==> config.mk <==
export PLATFORM = asap7
export DESIGN_NAME = fetch_stage_flat
export DESIGN_NICKNAME = d
export VERILOG_FILES = /design/src/rtl/fetch_pkg.sv /design/src/rtl/fetch_stage_if.sv /design/src/rtl/fetch_ifid_reg.sv /design/src/rtl/fetch_stage.sv /design/src/flat_wrapper.sv
export SDC_FILE = /design/constraint.sdc
export NUM_CORES = 1
export LEC_CHECK = 0
export ABC_AREA = 1
export ABC_CLOCK_PERIOD_IN_PS = 170
export BUFFER_PORTS_ARGS = -buffer_cell BUFx4_ASAP7_75t_R
export CELL_PAD_IN_SITES_DETAIL_PLACEMENT = 2
export CELL_PAD_IN_SITES_GLOBAL_PLACEMENT = 2
export CORE_MARGIN = 0.75
export CORE_UTILIZATION = 31
export CORNER = BC
export DETAILED_ROUTE_END_ITERATION = 7
export PLACE_DENSITY = 0.76
export SETUP_SLACK_MARGIN = 15.0
export SYNTH_ARGS = -nofsm -noshare
export SYNTH_HDL_FRONTEND = slang
export SYNTH_SLANG_ARGS = --single-unit
==> constraint.sdc <==
# times in ps, capacitances in fF
create_clock -name CLK -period 170 [get_ports CLK]
set_input_delay 25.5 -clock CLK [delete_from_list [all_inputs] [get_ports CLK]]
set_output_delay 25.5 -clock CLK [all_outputs]
set_load 2 [all_outputs]
==> src/rtl/fetch_pkg.sv <==
// Shared types and constants for the instruction-fetch stage.
package fetch_pkg;

  localparam int unsigned INSTR_W = 32;
  localparam logic [INSTR_W-1:0] PC_STEP = 32'd4;

  // Fetch sequencer states
  typedef enum logic [1:0] {
    BOOT = 2'd0,
    RUN  = 2'd1,
    HALT = 2'd2
  } fetch_state_t;

  // IF/ID pipeline register contents
  typedef struct packed {
    logic [INSTR_W-1:0] instr;
    logic [INSTR_W-1:0] pc_plus8;
    logic               valid;
  } ifid_t;

  // Word-align a redirect address; the low two bits are ignored.
  function automatic logic [INSTR_W-1:0] align_word(input logic [INSTR_W-1:0] addr);
    return {addr[INSTR_W-1:2], 2'b00};
  endfunction

endpackage

==> src/rtl/fetch_stage_if.sv <==
// Fetch-stage bus: hazard/redirect controls, instruction-memory port and IF/ID outputs.
interface fetch_stage_if;
  import fetch_pkg::*;

  logic               Stall;
  logic               Flush;
  logic               BranchTaken;
  logic [INSTR_W-1:0] BranchTarget;
  logic [INSTR_W-1:0] PC;
  logic [INSTR_W-1:0] Instr;
  logic [INSTR_W-1:0] InstrD;
  logic [INSTR_W-1:0] PCPlus8D;
  logic               ValidD;
  logic               FetchOOR;
  logic               Halted;

  // Environment side: pipeline control and instruction memory
  modport master (
    output Stall, Flush, BranchTaken, BranchTarget, Instr,
    input  PC, InstrD, PCPlus8D, ValidD, FetchOOR, Halted
  );

  // Fetch stage side
  modport slave (
    input  Stall, Flush, BranchTaken, BranchTarget, Instr,
    output PC, InstrD, PCPlus8D, ValidD, FetchOOR, Halted
  );

endinterface

==> src/rtl/fetch_ifid_reg.sv <==
// IF/ID pipeline register with load, hold and bubble controls.
// bubble has priority over load; neither asserted holds the contents.
module fetch_ifid_reg
  import fetch_pkg::*;
(
  input  logic  clk,
  input  logic  rst_n,
  input  logic  load,
  input  logic  bubble,
  input  ifid_t d,
  output ifid_t q
);

  // Register update: bubble clears only the valid bit, load captures a new entry
  always_ff @(posedge clk or negedge rst_n) begin
    if (!rst_n) begin
      q <= '0;
    end else if (bubble) begin
      q.valid <= 1'b0;
    end else if (load) begin
      q <= d;
    end
  end

endmodule

==> src/rtl/fetch_stage.sv <==
// Instruction fetch stage: PC register, BOOT/RUN/HALT sequencer and IF/ID register.
// Optional halt-on-zero-word detection is enabled by defining FETCH_HALT_DETECT_EN.
module fetch_stage
  import fetch_pkg::*;
#(
  parameter logic [INSTR_W-1:0] RESET_PC   = 32'h0000_0000,
  parameter int unsigned        IMEM_WORDS = 128
) (
  input  logic          CLK,
  input  logic          RESETn,
  fetch_stage_if.slave  fif
);

  localparam logic [INSTR_W:0] OOR_LIMIT = 33'(IMEM_WORDS) << 2;

  fetch_state_t       state_q, state_d;
  logic [INSTR_W-1:0] pc_q, pc_d;
  logic               ifid_load;
  logic               ifid_bubble;
  ifid_t              ifid_d;
  ifid_t              ifid_q;
  logic               halt_word;

`ifdef FETCH_HALT_DETECT_EN
  assign halt_word  = (fif.Instr == '0);
  assign fif.Halted = (state_q == HALT);
`else
  assign halt_word  = 1'b0;
  assign fif.Halted = 1'b0;
`endif

  // State and PC registers
  always_ff @(posedge CLK or negedge RESETn) begin
    if (!RESETn) begin
      state_q <= BOOT;
      pc_q    <= RESET_PC;
    end else begin
      state_q <= state_d;
      pc_q    <= pc_d;
    end
  end

  // Next state, next PC and IF/ID controls; redirect beats stall beats advance
  always_comb begin
    state_d         = state_q;
    pc_d            = pc_q;
    ifid_load       = 1'b0;
    ifid_bubble     = 1'b0;
    ifid_d.instr    = fif.Instr;
    ifid_d.pc_plus8 = pc_q + (PC_STEP << 1);
    ifid_d.valid    = ~fif.Flush;
    unique case (state_q)
      BOOT: begin
        state_d     = RUN;
        ifid_bubble = 1'b1;
      end
      RUN: begin
        if (fif.BranchTaken) begin
          pc_d        = align_word(fif.BranchTarget);
          ifid_bubble = 1'b1;
        end else if (fif.Stall) begin
          // Flush during a stall kills the held entry without reloading it
          ifid_bubble = fif.Flush;
        end else if (halt_word) begin
          state_d     = HALT;
          ifid_bubble = 1'b1;
        end else begin
          pc_d      = pc_q + PC_STEP;
          ifid_load = 1'b1;
        end
      end
      HALT: begin
        ifid_bubble = 1'b1;
        if (fif.BranchTaken) begin
          state_d = RUN;
          pc_d    = align_word(fif.BranchTarget);
        end
      end
      default: begin
        state_d     = BOOT;
        ifid_bubble = 1'b1;
      end
    endcase
  end

  fetch_ifid_reg u_ifid (
    .clk    (CLK),
    .rst_n  (RESETn),
    .load   (ifid_load),
    .bubble (ifid_bubble),
    .d      (ifid_d),
    .q      (ifid_q)
  );

  assign fif.PC       = pc_q;
  assign fif.InstrD   = ifid_q.instr;
  assign fif.PCPlus8D = ifid_q.pc_plus8;
  assign fif.ValidD   = ifid_q.valid;
  assign fif.FetchOOR = ({1'b0, pc_q} >= OOR_LIMIT);

endmodule

==> src/flat_wrapper.sv <==
// flat-port wrapper written by rule: the top's interface ports become plain ports
module fetch_stage_flat import fetch_pkg::*;
#(
  parameter logic [INSTR_W-1:0] RESET_PC   = 32'h0000_0000,
  parameter int unsigned        IMEM_WORDS = 128
)
  (CLK, RESETn, fif_Stall, fif_Flush, fif_BranchTaken, fif_BranchTarget, fif_Instr, fif_PC, fif_InstrD, fif_PCPlus8D, fif_ValidD, fif_FetchOOR, fif_Halted);
  fetch_stage_if fif_i ();
  input  logic CLK;
  input  logic RESETn;
  input wire logic [$bits(fif_i.Stall)-1:0] fif_Stall;
  input wire logic [$bits(fif_i.Flush)-1:0] fif_Flush;
  input wire logic [$bits(fif_i.BranchTaken)-1:0] fif_BranchTaken;
  input wire logic [$bits(fif_i.BranchTarget)-1:0] fif_BranchTarget;
  input wire logic [$bits(fif_i.Instr)-1:0] fif_Instr;
  output wire logic [$bits(fif_i.PC)-1:0] fif_PC;
  output wire logic [$bits(fif_i.InstrD)-1:0] fif_InstrD;
  output wire logic [$bits(fif_i.PCPlus8D)-1:0] fif_PCPlus8D;
  output wire logic [$bits(fif_i.ValidD)-1:0] fif_ValidD;
  output wire logic [$bits(fif_i.FetchOOR)-1:0] fif_FetchOOR;
  output wire logic [$bits(fif_i.Halted)-1:0] fif_Halted;
  assign fif_i.Stall = fif_Stall;
  assign fif_i.Flush = fif_Flush;
  assign fif_i.BranchTaken = fif_BranchTaken;
  assign fif_i.BranchTarget = fif_BranchTarget;
  assign fif_i.Instr = fif_Instr;
  assign fif_PC = fif_i.PC;
  assign fif_InstrD = fif_i.InstrD;
  assign fif_PCPlus8D = fif_i.PCPlus8D;
  assign fif_ValidD = fif_i.ValidD;
  assign fif_FetchOOR = fif_i.FetchOOR;
  assign fif_Halted = fif_i.Halted;
  fetch_stage #(.RESET_PC(RESET_PC), .IMEM_WORDS(IMEM_WORDS)) u_core (.CLK(CLK), .RESETn(RESETn), .fif(fif_i));
endmodule
==> results of run 1 <==
## cells in the final DEF, fill, tap and decap left out, drive strengths merged, types with 3 or more instances in the layout
| cell | netlist | routed |
|---|---|---|
| DFFASRHQN | 94 | 94 |
| TIELO | 1 | 5 |
| AO32 | 4 | 4 |
| NAND3 | 4 | 4 |
| AND4 | 7 | 7 |
| NOR2 | 85 | 85 |
| AO21 | 70 | 70 |
| OAI21 | 55 | 55 |
| AOI21 | 26 | 26 |
| OR2 | 5 | 5 |
| CKINVDC | 0 | 3 |
| XOR2 | 11 | 11 |
| AOI22 | 4 | 4 |
| AND3 | 36 | 36 |
| BUF | 45 | 510 |
| NAND2 | 82 | 82 |
| TIEHI | 1 | 95 |
| OA21 | 14 | 14 |
| AND2 | 10 | 10 |
| INV | 120 | 123 |
| AO22 | 4 | 4 |
## per-layer routing
| layer | wire (um) | vias up |
|---|---|---|
| M4 | 293 | 106 |
| M1 | - | 3181 |
| M5 | 109 | 0 |
| M2 | 1530 | 5397 |
| M3 | 2260 | 581 |
| M7 | 0 | - |
| M6 | 0 | 0 |
## layout make-up
| cell class | count | area share, % |
|---|---|---|
| clock buffers | 10 | 0.658 |
| clock inverters | 6 | 0.822 |
| inverters | 120 | 4.48 |
| multi-input cells | 425 | 31.2 |
| flip-flops and latches | 94 | 23.6 |
| well taps | 124 | 2.40 |
| tie cells | 100 | 2.90 |
| repair buffers | 500 | 33.9 |
## state kept, by name, indices dropped and copies added (netlist names)
| register | cells |
|---|---|
| u_core.state_q | 1 |
| u_core.u_ifid.q | 63 |
| u_core.fif.PC | 30 |
## logic make-up after synthesis
family	count (synthesis)	synth area share, %
AND/OR/NAND/NOR	231	25.1
AO/OA/AOI/OAI	183	22.2
buffers and inverters	165	10.2
flip-flops	94	40.3
XOR/XNOR	11	2.03
other	2	0.0989
## power by group through the flow
stage | logic [mW] | registers, mW | clock network [mW]
after global placement | 1.28 | 1.03 | 0
after global routing | 2.10 | 0.990 | 0.552
after floorplan | 0.753 | 1.01 | 0
after detailed placement | 1.29 | 1.03 | 0
after CTS | 1.75 | 0.974 | 0.511
final | 2.04 | 0.984 | 0.530
## worst paths after layout
check / startpoint / end / slack [ps]
setup / recovery: u_core.fif.PC[9] / fif_FetchOOR / -60
hold / removal: fif_BranchTarget[12] / u_core.fif.PC[12] / 0.6
setup reg to reg: u_core.fif.PC[19] / u_core.u_ifid.q[27] / -45
hold reg to reg: u_core.u_ifid.q[40] / u_core.u_ifid.q[40] / 50
max in group asynchronous: RESETn / u_core.fif.PC[22] / 90
min in group asynchronous: RESETn / u_core.fif.PC[23] / 8
## critical path: stages, from the launching register on
cell         delay (ps)
DFFASRHQNx1          53
BUFx3                18
AND4x1               23
AND5x1               29
NAND2x1               9
BUFx4f               15
## repair_timing
item	4_1_cts	5_1_grt
cloned	1	0
resized for setup	234	89
endpoints found under the hold margin	81	4
pin swaps	77	47
hold buffers	61	4
setup buffers	97	57
setup endpoints to repair	133	179
==> results_dict.tcl, run 1 <==
set metrics [dict create \
    outcome "finished with violations" \
    failed_checks "negative setup slack" \
    cts_tree "built" \
    worst_pin_slew_ps 118 \
    swShare_pct 39.6 \
    cts-buffers-inserted 9 \
    place_inst 1143 \
    die_h_um 18.4 \
    core_um2 282 \
    crit_arrival_ps 205 \
    final_area_um2 151 \
    period_share_pct 136 \
    drv_cap 0 \
    drc_errors 0 \
    pwr-share-clk_pct 14.9 \
    yosysTopAreaCell "DFFASRHQNx1" \
    ys.flop_type "DFFASRHQNx1" \
    pwr-share-seq_pct 27.7 \
    drt_iter0_drc 126 \
    grt_max_degree 39 \
    hp-class "input port to flop" \
    ys_seq_area_share_pct 40.3 \
    rows 62 \
    hold_violations 0 \
    routedWlPerCell_um 3.04 \
    dieArea_um2 338 \
    p_int_mw 2.15 \
    ff2ff_path_depth 11 \
    vdd_ir_drop_max_mv 8.92 \
    power_density_nw_per_um2 23600 \
    nNetsFinal 1319 \
    crit_required_ps 145 \
    period_minus_slack_ps 230 \
    dpl_cell_area_um2 121 \
    grt-ovfl-total 0 \
    grt.m2_usage_pct 28.9 \
    synth.most_common_cell "INVx1" \
    initial_core_util_pct 31.3 \
    setup_tns_ps -2103 \
    diodes 0 \
    avgSynthCellArea_um2 0.129 \
    yosysTopAreaCellShare_pct 40.3 \
    slew_violations 0 \
    ys_warn_count 1 \
    p_sw_mw 1.41 \
    fin_util_pct 53.4 \
    hpwlAfterDp_um 2070 \
    holdWs_ps 0.617 \
    multiInputGateArea_um2 47.0 \
    min_path_cells 3 \
    totalWireLength_um 4190 \
    synth_cells 686 \
    vias 9265 \
    synth_area_leaders "DFFASRHQNx1 40%, OAI21x1 7.3%, NOR2x1 7.1%, NAND2x1 6.8%, AO21x1 6.7%" \
    nFillCells 1873 \
    drive_above_1_share_pct 54.7 \
    yosysUniqueCellTypes 34 \
    cp_max_fo 2 \
    regArea_um2 35.6 \
    viasPerCell 6.72 \
    gp_congestion 0.576 \
    synthesis.area_um2 88.4 \
    rsz0062_at_grt "true" \
    pwr-share-comb_pct 57.4 \
    ys_ff_latch 94 \
    fp.dieW_um 18.4 \
    clockBufferDepth 2 \
    max_freq_mhz 4340 \
    p_leak_nw 91.0 \
    critPathLaunchType "flop" \
    grt_pass1_wl_um 5350 \
    power_mw 3.55 \
    htree_levels 3 \
    grt-busiest-layer "M2" \
    grt_usage_pct 13.0 \
    io_buffers 160 \
    use_m4_pct 2.71 \
    synth_common_cells "115 x INVx1, 94 x DFFASRHQNx1, 72 x NOR2x1" \
    antenna_left 0 \
    clock_latency_ps 55 \
    grt_pass1_vias 8484 \
    worst_setup_path_end_kind "primary output" \
    synthArstFlopShare_pct 100 \
    fin_cells 1379 \
    area_delta_synth_final_pct 70.4 \
    critPathKind "flop to primary output" \
    pre_cts_ws_ps -20.4 \
    setup_viol 83 \
    finalClockSkew_ps 6.89 \
    cts_sinks 94 \
    firstDrtPassIters 4 \
    setup_ws_ps -60.4 \
    clockRootBuffer "BUFx4" \
    clk_pin_slew_ps 30 \
    slew_headroom_pct 63.2 \
    gr-usage-m3_pct 28.6 \
    io_pins 168 \
]
(Power assumes the default switching activity.)
==> inputs of run 2 (changes only) <==
Settings changed: REMOVE_ABC_BUFFERS set to 1.
==> results_dict.tcl, run 2 (synthesis gave the netlist of run 1 again) <==
set metrics [dict create \
    final_cell_mix "211 x BUFx3, 95 x TIEHIx1, 94 x DFFASRHQNx1" \
    outcome "finished with violations" \
    vias 9253 \
    finalClockSkew_ps 5.08 \
    slew_violations 0 \
    diodes 0 \
    power_density_nw_per_um2 23900 \
    hpwlAfterDp_um 2080 \
    clockRootBuffer "BUFx4" \
    setup_tns_ps -2063 \
    cts_tree "built" \
    clock_latency_ps 54 \
    p_leak_nw 94.3 \
    cts_sinks 94 \
    htree_levels 3 \
    dieArea_um2 338 \
    drt_iter0_drc 183 \
    critical_path.slowest_cell "DFFASRHQNx1" \
    rows 62 \
    period_minus_slack_ps 223 \
    largest_register_ffs 63 \
    failed_checks "negative setup slack" \
    setup_ws_ps -53.4 \
    cts-buffers-inserted 9 \
    worst_pin_slew_ps 117 \
    setup_viol 83 \
    die_h_um 18.4 \
    routedWlPerCell_um 3.07 \
    gp_congestion 0.576 \
    fp.dieW_um 18.4 \
    nFillCells 1881 \
    totalWireLength_um 4250 \
    grt_pass1_wl_um 5190 \
    largest_register "u_core.u_ifid.q" \
    rsz0062_at_grt "true" \
    layout_commonest_cell "BUFx3" \
    firstDrtPassIters 4 \
    cp_cell_sequence "BUFx3 -> AND4x1 -> AND4x1 -> NAND2x1 -> BUFx4f" \
    grt-ovfl-total 0 \
    slew_headroom_pct 63.6 \
    critPathLaunchType "flop" \
    power_mw 3.63 \
    nNetsFinal 1324 \
    initial_core_util_pct 31.3 \
    viasPerCell 6.69 \
    io_buffers 160 \
    holdWs_ps 1.85 \
    io_pins 168 \
    core_um2 282 \
    cpPeakStageDelay_ps 47 \
    hold_violations 0 \
    critPathKind "flop to primary output" \
    hp-class "input port to flop" \
    cpMostUsedCell "AND4x1" \
    cp_max_fo 5 \
    crit_arrival_ps 198 \
    final_area_um2 152 \
    cpLargestDelayFamily "simple AND/OR/NAND/NOR gates" \
    grt_max_degree 39 \
    antenna_left 0 \
    fin_util_pct 53.9 \
    clk_pin_slew_ps 25 \
    max_freq_mhz 4480 \
    grt_usage_pct 12.6 \
    grt_pass1_vias 8436 \
    drive_above_1_share_pct 55.0 \
    period_share_pct 131 \
    worst_setup_path_end_kind "primary output" \
    area_delta_synth_final_pct 72.0 \
    crit_required_ps 145 \
    clockBufferDepth 2 \
    drv_cap 0 \
    dpl_cell_area_um2 119 \
    drc_errors 0 \
    vdd_ir_drop_max_mv 9.34 \
    path_buf_inv 2 \
]
## run 2: path summary, 6_finish.rpt
kind | startpoint | end | slack, ps | cells past startpoint
max | u_core.fif.PC[16] | fif_FetchOOR | -53 | 5
max reg2reg | u_core.fif.PC[3] | u_core.fif.PC[12] | -45 | 8
min in group asynchronous | RESETn | u_core.fif.PC[27] | 8 | 3
min | fif_BranchTarget[30] | u_core.fif.PC[30] | 2 | 4
min reg2reg | u_core.u_ifid.q[33] | u_core.u_ifid.q[33] | 48 | 2
max in group asynchronous | RESETn | u_core.u_ifid.q[17] | 123 | 3
## run 2: worst min-delay path: cells and delay by family
| family | cells | cell delay [ps] |
|---|---|---|
| AOI/OAI and AO/OA | 2 | 16 |
| buffers and inverters | 2 | 28 |
## run 2: routing by layer
layer	track usage, %	vias up	routed length (um)	part of all wire [%]
M2	27.2	5333	1430	34
M7	0	-	0	0
M1	-	3190	-	-
M6	0	0	2	0.047
M4	2.51	110	313	7.4
M5	2.66	2	106	2.5
M3	28.2	618	2400	56
## run 2: repair_timing
item | 4_1_cts | 5_1_grt
hold buffers | 53 | 10
setup buffers | 92 | 71
pin swaps | 89 | 75
hold endpoints to repair | 75 | 10
gates cloned | 3 | 2
resized for setup | 233 | 130
setup endpoints to repair | 126 | 180
## run 2: final cells by class
type                       instances  area [um2]  area share (%)
tie                              100        4.37            2.88
multi-input combinational        425        47.1            31.0
tap                              124        3.62            2.38
sequential                        94        35.6            23.4
clock inverter                     3       0.262           0.173
timing repair buffer             505        52.5            34.5
clock buffer                      13        1.79            1.18
inverter                         120        6.82            4.49
## run 2: power breakdown
part / total [mW] / switching, mW / internal (mW)
combinational: 2.02 / 0.933 / 1.09
clock: 0.615 / 0.331 / 0.284
sequential: 0.993 / 0.106 / 0.888
## run 2: per-stage QoR
| stage | std cells | setup WS, ps |
|---|---|---|
| after global routing | 1384 | -60.8 |
| after CTS | 1301 | -49.6 |
| final | 1384 | -53.4 |
| after floorplan | 739 | -262 |
| after detailed placement | 1137 | -26.2 |
| after global placement | 1137 | -24.6 |
==> inputs of run 3 (changes only) <==
Settings changed: SKIP_LAST_GASP set to 1.
==> results_dict.tcl, run 3 (synthesis gave the netlist of run 1 again) <==
set metrics [dict create \
    period_minus_slack_ps 227 \
    core_um2 282 \
    clockRootBuffer "BUFx4" \
    setup_viol 81 \
    io_pins 168 \
    slew_headroom_pct 63.9 \
    initial_core_util_pct 31.3 \
    r2r-end "u_core.u_ifid.q[27]" \
    power_density_nw_per_um2 23600 \
    grt_pass1_wl_um 5120 \
    grt_max_degree 39 \
    period_share_pct 134 \
    rsz0062_at_grt "true" \
    totalWireLength_um 3980 \
    grt_usage_pct 12.4 \
    rows 62 \
    firstDrtPassIters 4 \
    htree_levels 3 \
    path_buf_inv 2 \
    failed_checks "negative setup slack" \
    critPathKind "flop to primary output" \
    area_delta_synth_final_pct 70.0 \
    p_leak_nw 92.6 \
    cts_tree "built" \
    cp.depth 5 \
    drt_iter0_drc 170 \
    largest_register_ffs 63 \
    clockBufferDepth 2 \
    slew_violations 0 \
    io_buffers 160 \
    gp_congestion 0.576 \
    cpLargestDelayFamily "simple AND/OR/NAND/NOR gates" \
    dpl_cell_area_um2 119 \
    min-delay-start "fif_BranchTarget[16]" \
    hold_violations 0 \
    largest_register "u_core.u_ifid.q" \
    max_freq_mhz 4400 \
    fin_cells 1382 \
    clock_latency_ps 54 \
    crit_path_end "fif_FetchOOR" \
    finalClockSkew_ps 5.52 \
    ff2ff_path_depth 11 \
    grt-ovfl-total 0 \
    final_cell_mix "221 x BUFx3, 104 x BUFx4, 95 x TIEHIx1" \
    drive_above_1_share_pct 54.1 \
    hpwlAfterDp_um 2080 \
    startpoint "u_core.fif.PC[9]" \
    place_inst 1137 \
    worst_pin_slew_ps 116 \
    r2r_start "u_core.fif.PC[12]" \
    cts-buffers-inserted 9 \
    routedWlPerCell_um 2.88 \
    cp_cell_sequence "BUFx3 -> AND4x1 -> AND5x1 -> NAND2x1 -> BUFx4f" \
    cpPeakStageDelay_ps 52 \
    rrSetupSlack_ps -38 \
    outcome "finished with violations" \
    fp.dieW_um 18.4 \
    viasPerCell 6.60 \
    vias 9120 \
    diodes 0 \
    crit_arrival_ps 202 \
    setup_ws_ps -57.0 \
    layout_commonest_cell "BUFx3" \
    nNetsFinal 1322 \
    cts_sinks 94 \
    cp_max_fo 2 \
    nFillCells 1889 \
    final_area_um2 150 \
    crit_required_ps 145 \
    worst_setup_path_end_kind "primary output" \
    critPathLaunchType "flop" \
    grt_pass1_vias 8372 \
    hp-class "input port to flop" \
    antenna_left 0 \
    setup_tns_ps -1877 \
    dieArea_um2 338 \
    critical_path.slowest_cell "DFFASRHQNx1" \
    vdd_ir_drop_max_mv 7.22 \
    drv_cap 0 \
    drc_errors 0 \
    clk_pin_slew_ps 26 \
    die_h_um 18.4 \
]
## run 3: how the worst min path moves through the flow
stage / to / slack [ps] / cells past startpoint
3_3_place_gp: u_core.u_ifid.q[40] / 35 / 1
3_5_place_dp: u_core.u_ifid.q[40] / 34 / 1
4_1_cts: u_core.fif.PC[15] / 0.08 / 4
5_1_grt: u_core.fif.PC[16] / -0.6 / 4
2_1_floorplan: u_core.fif.PC[10] / 9 / 0
6_report: u_core.fif.PC[16] / 0.6 / 4
## run 3: power breakdown
| part | switching [mW] | internal (mW) |
|---|---|---|
| logic | 0.889 | 1.06 |
| registers | 0.104 | 0.888 |
| clock network | 0.327 | 0.284 |
| total | 1.32 | 2.23 |
## run 3: final cells by class
cell class	instances	area [um2]	share of cell area, %
Timing Repair Buffer	503	51.4	34.2
Sequential cell	94	35.6	23.7
Clock inverter	3	0.262	0.175
Inverter	120	6.59	4.38
Clock buffer	13	1.79	1.19
Tie cell	100	4.37	2.91
Tap cell	124	3.62	2.41
Multi-Input combinational cell	425	46.7	31.0
## run 3: metrics by stage
step	utilization, %	total power, mW	setup WS, ps	hold slack, ps
global route	53.3	3.64	-61.5	-0.639
global placement	42.4	2.29	-24.6	34.5
finish	53.3	3.55	-57.0	0.639
detailed placement	42.4	2.30	-26.2	34.3
floorplan	-	1.71	-262	8.60
CTS	49.6	3.25	-49.6	0.0839
## run 3: routing by layer
metal	global-route usage, %	routed length, um	vias to the layer above
M1	-	-	3186
M2	26.2	1410	5290
M3	28.2	2220	547
M4	2.54	250	97
M5	2.47	104	0
M6	0	0	0
M7	0	0	-
## run 3: worst min-delay path, delay by kind of cell
family                 cells  cell delay (ps)
AOI/OAI and AO/OA          2               16
buffers and inverters      2               28
## run 3: what timing repair did
action	CTS	global route
endpoints found under the setup margin	126	171
pin swaps	77	70
setup buffers	92	75
hold buffers	53	3
cloned	3	4
gates resized for setup	203	102
endpoints found under the hold margin	75	3
